[config.mk]
export PLATFORM = asap7
export DESIGN_NAME = fetch_buffer
export DESIGN_NICKNAME = d
export VERILOG_FILES = /design/src/rtl/fetch_buffer.sv
export SDC_FILE = /design/constraint.sdc
export NUM_CORES = 1
export LEC_CHECK = 0
export ABC_CLOCK_PERIOD_IN_PS = 190
export BUFFER_PORTS_ARGS = -buffer_cell BUFx2_ASAP7_75t_R
export CAP_MARGIN = 40
export CORE_AREA = 1 1 22.6 22.8
export CORNER = BC
export DETAILED_ROUTE_END_ITERATION = 16
export DIE_AREA = 0 0 23.6 23.8
export GPL_ROUTABILITY_DRIVEN = 1
export PLACE_DENSITY = 0.71
export SYNTH_ARGS = -nofsm -noshare
export SYNTH_HDL_FRONTEND = slang
export SYNTH_SLANG_ARGS = --single-unit
[constraint.sdc]
# times in ps, capacitances in fF
create_clock -name clock -period 190 [get_ports clock]
set_input_delay 57 -clock clock [delete_from_list [all_inputs] [get_ports clock]]
set_output_delay 57 -clock clock [all_outputs]
set_load 3 [all_outputs]
[src/rtl/fetch_buffer.sv]
// Instruction fetch buffer between the fetch and decode stages.
// Small circular FIFO of {pc, insn} pairs with valid/ready on both sides and
// a synchronous flush that discards everything when the pipeline redirects.
module fetch_buffer #(
    parameter int          DEPTH = 4,
    parameter logic [31:0] NOP   = 32'h00000013
) (
    input  logic                       clock,
    input  logic                       reset,
    input  logic                       in_valid,
    output logic                       in_ready,
    input  logic [31:0]                in_pc,
    input  logic [31:0]                in_insn,
    output logic                       out_valid,
    input  logic                       out_ready,
    output logic [31:0]                out_pc,
    output logic [31:0]                out_insn,
    input  logic                       flush,
    output logic [$clog2(DEPTH):0]     count
);

    localparam int AW = $clog2(DEPTH);
    localparam int CW = AW + 1;

    logic [31:0]   mem_pc   [DEPTH];
    logic [31:0]   mem_insn [DEPTH];
    logic [AW-1:0] rd_ptr;
    logic [AW-1:0] wr_ptr;
    logic [CW-1:0] count_q;
    logic          push;
    logic          pop;

    // Handshakes are derived from occupancy only; a full buffer never passes
    // a new pair through even when decode pops in the same cycle.
    always_comb begin
        in_ready  = (count_q != CW'(DEPTH));
        out_valid = (count_q != '0);
        push      = in_valid & in_ready & ~flush;
        pop       = out_valid & out_ready & ~flush;
        count     = count_q;
    end

    // Head entry is read combinationally; empty buffer presents a NOP at pc 0.
    always_comb begin
        out_pc   = '0;
        out_insn = NOP;
        if (out_valid) begin
            out_pc   = mem_pc[rd_ptr];
            out_insn = mem_insn[rd_ptr];
        end
    end

    // Entry storage; deliberately not reset since pointers define validity.
    always_ff @(posedge clock) begin
        if (push) begin
            mem_pc[wr_ptr]   <= in_pc;
            mem_insn[wr_ptr] <= in_insn;
        end
    end

    // Pointers and occupancy; flush wins over push and pop.
    always_ff @(posedge clock or posedge reset) begin
        if (reset) begin
            rd_ptr  <= '0;
            wr_ptr  <= '0;
            count_q <= '0;
        end else if (flush) begin
            rd_ptr  <= '0;
            wr_ptr  <= '0;
            count_q <= '0;
        end else begin
            if (push) wr_ptr <= wr_ptr + AW'(1);
            if (pop)  rd_ptr <= rd_ptr + AW'(1);
            case ({push, pop})
                2'b10:   count_q <= count_q + CW'(1);
                2'b01:   count_q <= count_q - CW'(1);
                default: count_q <= count_q;
            endcase
        end
    end

endmodule

==> impl_results.md, run 1 <==
- Hold Path Class: primary input to asynchronous set/reset pin
- Post-layout util: 49.6%
- Worst Reg2Reg Path Length in Cells: 11
- Vias per cell: 8.12
- Simple-Gate Fraction of Synth Area: 14.5%
- Post-route ant nets: 0
- Cts hold-fix bufs: 0
- Die height: 23.8 µm
- Syn Std Cell Area: 184 µm²
- Crit path cell chain: BUFx6f, BUFx12f, BUFx4, OA211x2, OA21x2, BUFx2
- Lkg Pwr: 164 nW
- Antenna Cells: 0
- Worst setup SP type: flop
- Fmax: 3.41 GHz
- Num ports: ~140
- Peak supply drop: 16.0 mV
- CP Capture Type: primary output
- Pre-antenna DRT Iters: 4
- Synth-to-Final Area Change: 25.1%
- Internal power: 0.00544 W
- Num CTS Buffers: 16
- Power, Total: 0.00774 W
- Actual slew at the worst max-slew pin: roughly 160 ps
- Clk pwr share: 21.9%
- Final Hold Vio Count: 0
- RSZ-0062 raised after global routing: yes
- Net Sw Frac: 29.7%
- FF-to-FF End: mem_pc[2][17]
- Starting Density: 39.6%
- Critical path's largest stage delay: 47 ps
- Fin crit period: about 290 ps
- Remaining DRCs: 0
- Cell area after layout: 231 µm²
- Layout Nets: 1702
- Crit path max fanout: 9
- Reg2reg start: count[1]
- Status: finished, violations left
- TritonCTS sink count: 263
- CTS root buffer: BUFx8
- Core Area: roughly 470 µm²
- Worst-path clk slew: 16 ps
- FFs w/ async S/R, synth: 2.66%
- Worst skew pair latency: around 66 ps
- CTS tree: built
- Compound-Gate Fraction of Synth Area: 33.0%
- Reg power frac: 48.3%
- Final Worst Setup Slack: -103 ps
- Primary FF master, synth: DFFHQNx1
- Yosys warnings: 1
- Adder-Cell Fraction of Synth Area: 0%
- Mapped Avg Cell Area: ~0.13 µm²
- Depth of the CTS H-tree: 1
- Total Routing Usage GR: under 10%
- Logic pwr share: between 20% and 30%
- Clock skew: between 6 and 7 ps
- Pre-CTS setup slack: -35.1 ps
- Filler cell count: 2228
- Netlist cell types: 29
- Main combinational cell family by area after synthesis: compound AO/OA/AOI/OAI gates
- Synthesis-stage register bit count: 263
- Sequential share of the synthesized area: 41.9%
- Hpwl dp: 3.02 mm
- Die area: 562 µm²
- TNS Setup: -14868 ps
- Xor and xnor area share after synthesis: 0.174%
- Slowest cell on crit path: DFFASRHQNx1
- Initial DRC count: 288
- CP required: between 100 and 150 ps
- RD Place Congestion: 0.562
- Port Buffer Count: 137
- FF-to-FF setup slack: -50 ps
- Worst Path Arrival: 236 ps
- Placed Instance Area: 199 µm²
- Final worst-path cycle share: 154%
- Via count: ~15000
- Fraction of layout cells with a size suffix above 1: about two fifths
- Number of global-route vias before repair: 12700
- Chip Width: approximately 24 µm
- Avg WL per Cell: between 2 and 3 µm
- CP Launch Point: rd_ptr[0]
- Drt total wl: just over 5 mm
- Max-slew violations: 0
- Cells after synthesis: between 1000 and 1500
- Deepest clock path buffer count: 3
- First-pass GRT wire length: 7.12 mm
- Pin count of the biggest net entering global routing: 130
- Final setup fails: 328
- Failing checks: negative setup slack
- Slew headroom: 51.0%
- Max Cap Viol: 0
- Grt total ovfl: 0
- Rows: 80
- Crit path kind: flop to primary output
- Psw: 0.00230 W
- PD cells: 33600 nW/µm²
==> layout make-up <==
type / count / area [µm²] / area share (%)
well taps: 160 / 4.67 / 2.02
clock buffers: 24 / 5.98 / 2.59
flip-flops and latches: 263 / 77.3 / 33.5
inverters: 139 / 6.39 / 2.77
tie cells: 7 / 0.306 / 0.133
multi-input cells: 870 / 89.9 / 39.0
clock inverters: 4 / 0.904 / 0.392
repair buffers: 336 / 45.2 / 19.6
==> how the worst max path moves through the flow <==
stage                         endpoint  cells past startpoint
after floorplan              out_pc[0]                      6
after global placement    out_insn[28]                      6
after detailed placement  out_insn[20]                      6
after CTS                   out_pc[23]                      6
after global routing        out_pc[23]                      6
final                      out_insn[9]                      6
==> power by group through the flow <==
stage / Sequential (W) / Clock [W] / Combinational, W
2_1_floorplan: 0.00376 / 0 / 0.00180
3_3_place_gp: 0.00378 / 0 / 0.00207
3_5_place_dp: 0.00379 / 0 / 0.00208
4_1_cts: 0.00373 / 0.00170 / 0.00215
5_1_grt: 0.00378 / 0.00176 / 0.00241
6_report: 0.00374 / 0.00170 / 0.00231
==> sequential cells by signal, summed over array words and instances (netlist names) <==
register / flops
count: 3
wr_ptr: 2
rd_ptr: 2
mem_insn: 128
mem_pc: 128
==> cell usage after synthesis (8+ instances only) <==
master / number / area [µm²]
AND4x1: 64 / 6.53
AO21x1: 194 / 17.0
AOI21x1: 131 / 15.3
BUFx2: 118 / 8.60
BUFx3: 13 / 1.14
BUFx4f: 8 / 0.933
DFFHQNx1: 256 / 74.6
INVx1: 136 / 5.95
NAND2x1: 132 / 11.5
OA211x2: 131 / 15.3
OA21x2: 126 / 12.9
OR3x1: 8 / 0.700
OR4x1: 64 / 6.53
==> per-stage QoR <==
stage | hold WS [ps] | std cells
2_1_floorplan | 43.4 | 1426
3_3_place_gp | 44.2 | 1674
3_5_place_dp | 44.2 | 1674
4_1_cts | 0.196 | 1732
5_1_grt | 1.78 | 1803
6_report | 1.67 | 1803
==> critical path, delay by kind of cell (launching register included) <==
| family | cells | cell delay, ps |
|---|---|---|
| buffers and inverters | 4 | 79 |
| AO/OA/AOI/OAI | 2 | 41 |
| flip-flops | 1 | 47 |
==> per-layer routing <==
metal | wire, µm | track usage (%)
M7 | 0 | 0
M6 | 0 | 0
M5 | 99 | 1.53
M4 | 617 | 2.23
M3 | 2490 | 20.1
M2 | 1930 | 24.1
==> logic make-up after synthesis <==
family                    count (synthesis)
AOI/OAI and AO/OA                       585
xor gates and xnor gates                  2
buffers and inverters                   288
other                                     1
DFF                                     263
and+or+nand+nor                         281
==> layout by cell type, fill, tap and decap left out, types with 7 or more instances in the layout <==
| cell type | Yosys | final |
|---|---|---|
| BUFx3 | 13 | 50 |
| BUFx16f | 0 | 14 |
| OR3x1 | 8 | 7 |
| DFFHQNx1 | 256 | 256 |
| AOI21x1 | 131 | 131 |
| TIEHIx1 | 1 | 7 |
| OR4x1 | 64 | 64 |
| OA211x2 | 131 | 131 |
| NAND2x2 | 0 | 21 |
| NAND2x1 | 132 | 111 |
| BUFx2 | 118 | 103 |
| DFFASRHQNx1 | 7 | 7 |
| BUFx12f | 7 | 55 |
| INVx1 | 136 | 133 |
| AND4x1 | 64 | 64 |
| AO21x1 | 194 | 194 |
| BUFx6f | 3 | 121 |
| OA21x2 | 126 | 126 |
| BUFx4f | 8 | 8 |
==> repair_timing <==
item	CTS	global route
setup buffers	19	48
endpoints found under the hold margin	0	0
pin swaps	8	97
resized for setup	119	207
endpoints found under the setup margin	256	329
gates cloned	11	36
Note: power is estimated with default switching activity, not from simulation.
==> run 2, diff against run 1 <==
PLACE_DENSITY = 0.6   (was 0.71)
==> impl_results.md, run 2 (synthesis gave the netlist of run 1 again) <==
- Port Buffer Count: 137 (unchanged)
- Worst setup SP type: flop
- Core Area: 465 µm² (unchanged)
- Crit path max fanout: 20 (+11)
- Worst hold margin: 3.50 ps (+1.84 ps)
- Grt M4 use: 1.71% (-0.52 points)
- First-pass GRT wire length: 6.86 mm (-3.6%)
- Clock skew: 6.06 ps (-0.0584 ps)
- Deepest clock path buffer count: 3 (unchanged)
- Layout Nets: 1686 (-0.94%)
- Hpwl dp: 3.09 mm (+2.3%)
- Net Sw Frac: 28.8% (-0.93 points)
- Num ports: 138 (unchanged)
- Worst skew pair latency: 65 ps (about the same)
- Max-slew violations: 0 (unchanged)
- Fin crit period: 292 ps (-1.32 ps)
- Post-layout util: 48.5% (-1.1 points)
- Clk pwr share: 22.2% (+0.3 points)
- Avg WL per Cell: 2.70 µm (-5.1%)
- Synth-to-Final Area Change: 22.3%
- RSZ-0062 raised after global routing: yes
- Filler cell count: 2393 (+7.4%)
- Peak supply drop: 12.6 mV (-21%)
- Most common cell after layout, fill and taps aside: DFFHQNx1
- Total Routing Usage GR: 9.54% (-0.35 points)
- WL M3: 2.33 mm (-6.3%)
- Final Worst Setup Slack: -102 ps (+1.32 ps)
- Psw: 0.00220 W (-4.2%)
- CP Capture Type: primary output
- Drt total wl: 4.83 mm (-5.9%)
- CTS tree: built
- Status: finished, violations left
- Hold Path Class: primary input to asynchronous set/reset pin
- Slew headroom: 71.6% (+21 points)
- Depth of the CTS H-tree: 1 (unchanged)
- TritonCTS sink count: 263 (unchanged)
- M3 global-route usage: 19.6% (-0.56 points)
- Reg power frac: 48.6% (+0.3 points)
- M2 Track Usage GR: 23.0% (-1.2 points)
- PD cells: 34000 nW/µm² (+1.2%)
- Most used routing layer: M2
- Number of global-route vias before repair: 12300 (-3.5%)
- Logic pwr share: 29.3% (-0.5 points)
- Post-route ant nets: 0 (unchanged)
- Initial DRC count: 323 (+12%)
- Pin count of the biggest net entering global routing: 48 (-63%)
- Most frequent cells in the layout: DFFHQNx1, AO21x1, INVx1
- Power, Total: 0.00766 W (-1.1%)
- Die height: 23.8 µm (unchanged)
- Register area: 77.3 µm² (unchanged)
- Multi-input logic area: 89.0 µm² (-1.0%)
- Pre-CTS setup slack: -33.6 ps (+1.53 ps)
- Starting Density: 39.6% (unchanged)
- Vias per cell: 7.91 (-2.6%)
- CP required: 133 ps (about the same)
- Final setup fails: 328 (unchanged)
- Rows: 80 (unchanged)
- Cts hold-fix bufs: 0 (unchanged)
- Fmax: 3.42 GHz (+0.45%)
- Lkg Pwr: 155 nW (-5.6%)
- Wire length on M4: 367 µm (-41%)
- Length of routed wiring on M2: 1.98 mm (+2.9%)
- Antenna Cells: 0 (unchanged)
- Num CTS Buffers: 16 (unchanged)
- Remaining DRCs: 0 (unchanged)
- Die area: 562 µm² (unchanged)
- Failing checks: negative setup slack
- RD Place Congestion: 0.548 (-2.5%)
- CTS root buffer: BUFx8
- Grt total ovfl: 0 (unchanged)
- Chip Width: 23.6 µm (unchanged)
- Final worst-path cycle share: 154% (-0.70 points)
- Pre-antenna DRT Iters: 5 (+1)
- Crit path kind: flop to primary output
- Worst-path clk slew: 14 ps (-2 ps)
- Internal power: 0.00546 W (+0.23%)
- Fraction of layout cells with a size suffix above 1: 38.6% (-1.8 points)
- Worst Path Arrival: 235 ps (about the same)
- Via count: 14100 (-3.4%)
- Max Cap Viol: 0 (unchanged)
- Final Hold Vio Count: 0 (unchanged)
- Actual slew at the worst max-slew pin: 90.9 ps (-65.8 ps)
[run 2: area by class of cell]
type                       count  area share [%]
sequential                   263            34.3
timing repair buffer         319            18.3
multi-input combinational    871            39.5
tap                          160            2.07
clock inverter                 1           0.155
tie                            7           0.136
inverter                     139            2.80
clock buffer                  27            2.82
[run 2: worst paths after layout]
kind,from,endpoint,slack (ps),cells past startpoint
setup / recovery,rd_ptr[0],out_insn[10],-102,6
hold / removal,reset,wr_ptr[1],4,2
setup reg to reg,count[1],mem_insn[0][9],-40,11
hold reg to reg,mem_insn[1][27],mem_insn[1][27],45,2
max in group asynchronous,reset,rd_ptr[0],172,2
min in group clock,in_insn[26],mem_insn[0][26],4,2
[run 2: power groups by stage]
| stage | clock (W) | combinational [W] | sequential [W] |
|---|---|---|---|
| 6_report | 0.00170 | 0.00224 | 0.00372 |
| 5_1_grt | 0.00177 | 0.00235 | 0.00375 |
| 4_1_cts | 0.00171 | 0.00214 | 0.00372 |
| 3_5_place_dp | 0 | 0.00207 | 0.00379 |
| 3_3_place_gp | 0 | 0.00205 | 0.00378 |
| 2_1_floorplan | 0 | 0.00180 | 0.00376 |
[run 2: stage by stage]
step | setup TNS [ps] | std cells | area [µm²]
6_report | -14184 | 1787 | 226
3_3_place_gp | -3404 | 1687 | 200
2_1_floorplan | -651 | 1426 | 187
4_1_cts | -10046 | 1734 | 213
3_5_place_dp | -3560 | 1687 | 200
5_1_grt | -15496 | 1787 | 226
[run 2: critical path: stages (launching register included)]
cell         delay, ps
DFFASRHQNx1         46
BUFx3               24
BUFx6f              21
NAND2x1             14
OA211x2             20
OA21x2              17
BUFx2               17
[run 2: routing by layer]
layer / vias to the layer above / part of all wire [%]
M1: 5358 / -
M2: 7918 / 41
M3: 739 / 48
M4: 115 / 7.6
M5: 0 / 3.0
M6: 0 / 0
M7: - / 0
[run 2: timing repair]
item                                    CTS  global route
pin swaps                                46            53
setup buffers                            15            34
hold endpoints to repair                  0             0
gates resized for setup                 121           144
cloned                                    7            22
endpoints found under the setup margin  226           328
==> run 3, diff against run 2 <==
TNS_END_PERCENT = 50   (was default)
==> impl_results.md, run 3 (synthesis gave the netlist of run 1 again) <==
- Status: finished, violations left
- Failing checks: negative setup slack
- Number of global-route vias before repair: 12300 (-0.41%)
- CTS tree: built
- CP Launch Point: rd_ptr[0]
- CP Capture Type: primary output
- First-pass GRT wire length: 7.17 mm (+4.5%)
- PD cells: 34000 nW/µm² (+0.13%)
- WL M3: 2.40 mm (+3.1%)
- Slew headroom: 74.7% (+3.1 points)
- Pin count of the biggest net entering global routing: 72 (+50%)
- Drt total wl: 5.06 mm (+4.8%)
- Worst-path clk slew: 13 ps (about the same)
- Reg2reg start: count[0]
- Final Worst Setup Slack: -107 ps (-4.77 ps)
- Antenna Cells: 0 (unchanged)
- Wire length on M4: 429 µm (+17%)
- RD Place Congestion: 0.559 (+2.0%)
- Max Cap Viol: 0 (unchanged)
- Starting Density: 39.6% (unchanged)
- Post-route ant nets: 0 (unchanged)
- Crit path cell chain: BUFx6f, BUFx12f, BUFx4f, NAND2x1, OA211x2, OA21x2, BUFx2
- Hold Path Class: primary input to asynchronous set/reset pin
- Depth of the CTS H-tree: 1 (unchanged)
- CP required: 133 ps (about the same)
- Num CTS Buffers: 16 (unchanged)
- Deepest clock path buffer count: 3 (unchanged)
- Num ports: 138 (unchanged)
- Final Hold Vio Count: 0 (unchanged)
- Vias per cell: 8.06 (+1.9%)
- Core Area: 465 µm² (unchanged)
- Worst setup SP type: flop
- Rows: 80 (unchanged)
- Avg WL per Cell: 2.86 µm (+5.8%)
- Chip Width: 23.6 µm (unchanged)
- Synth-to-Final Area Change: 22.0%
- Crit path max-delay family: buffers and inverters
- Power, Total: 0.00765 W (-0.16%)
- TNS Setup: -13337 ps (+847 ps)
- Worst Path Arrival: 240 ps (+5 ps)
- Die area: 562 µm² (unchanged)
- Critical path's largest stage delay: 43 ps (-3 ps)
- Filler cell count: 2340 (-2.2%)
- Die height: 23.8 µm (unchanged)
- Cells after DPL: 1675 (-0.71%)
- Pre-antenna DRT Iters: 4 (-1)
- Fraction of layout cells with a size suffix above 1: 38.1% (-0.50 points)
- Worst skew pair latency: 66 ps (about the same)
- Max-slew violations: 0 (unchanged)
- Most frequent cells in the layout: DFFHQNx1, AO21x1, INVx1
- Crit path max fanout: 8 (-60%)
- Via count: 14300 (+0.88%)
- Final setup fails: 328 (unchanged)
- Fin crit period: 297 ps (+4.77 ps)
- Hpwl dp: 3.07 mm (-0.60%)
- Length of routed wiring on M2: 2.07 mm (+4.4%)
- Total Routing Usage GR: 10.1% (+0.56 points)
- Most common cell after layout, fill and taps aside: DFFHQNx1
- CTS root buffer: BUFx8
- Grt total ovfl: 0 (unchanged)
- Peak supply drop: 19.9 mV (+58%)
- Layout Nets: 1668 (-1.1%)
- TritonCTS sink count: 263 (unchanged)
- Crit path kind: flop to primary output
- Remaining DRCs: 0 (unchanged)
- Post-layout util: 48.3% (-0.14 points)
- Slowest cell on crit path: DFFASRHQNx1
- Crit path depth: 7 (+1)
- Buf+Inv Stages, Crit Path: 4 (+1)
- Final worst-path cycle share: 156% (+2.5 points)
- Actual slew at the worst max-slew pin: 81.1 ps (-9.83 ps)
- Clock skew: 6.16 ps (+0.0976 ps)
- Lkg Pwr: 156 nW (+0.88%)
- Worst Reg2Reg Path Length in Cells: 10 (-1)
- Initial DRC count: 403 (+25%)
- Fmax: 3.37 GHz (-1.6%)
- Port Buffer Count: 137 (unchanged)
- RSZ-0062 raised after global routing: yes
- Non-Filler Instances: 1769 (-1.0%)
## run 3: repair_timing
action                                  CTS  global route
pin swaps                                56            25
gates resized for setup                 141           138
hold buffers                              0             0
setup buffers                            24            14
endpoints found under the setup margin  270           329
gates cloned                             13            20
## run 3: metal layers
layer	global-route usage [%]	vias to the layer above	share of wire [%]
M2	24.6	7989	41
M3	20.1	833	47
M6	0	0	0
M1	-	5321	-
M7	0	-	0
M4	2.15	110	8.5
M5	2.33	2	3.1
## run 3: area by class of cell
| class | count | area (µm²) | area share [%] |
|---|---|---|---|
| Clock inverter | 3 | 0.248 | 0.110 |
| Sequential cell | 263 | 77.3 | 34.4 |
| Clock buffer | 25 | 6.05 | 2.69 |
| Tie cell | 7 | 0.306 | 0.136 |
| Timing Repair Buffer | 302 | 41.0 | 18.2 |
| Multi-Input combinational cell | 870 | 89.0 | 39.6 |
| Inverter | 139 | 6.33 | 2.81 |
| Tap cell | 160 | 4.67 | 2.07 |
## run 3: report_power, final
group	internal [W]	total, W	switching (W)
Combinational	0.00125	0.00227	0.00102
Sequential	0.00329	0.00373	0.000436
Clock	0.000881	0.00165	0.000770
Total	0.00543	0.00765	0.00222
## run 3: path summary, 6_finish.rpt
check,slack [ps],to
min in group clock,5,mem_insn[2][4]
worst min register to register,45,mem_insn[1][5]
worst max-delay path,-107,out_insn[17]
worst max register to register,-37,mem_pc[2][9]
max in group asynchronous,174,count[0]
worst min-delay path,4,count[2]
## run 3: metrics by stage
step,worst slack [ps],hold WS (ps),area [µm²]
after global placement,-34.8,44.2,199
after floorplan,-9.83,43.4,187
after CTS,-104,0.557,215
final,-107,3.53,225
after detailed placement,-35.7,44.2,199
after global routing,-112,0.784,225
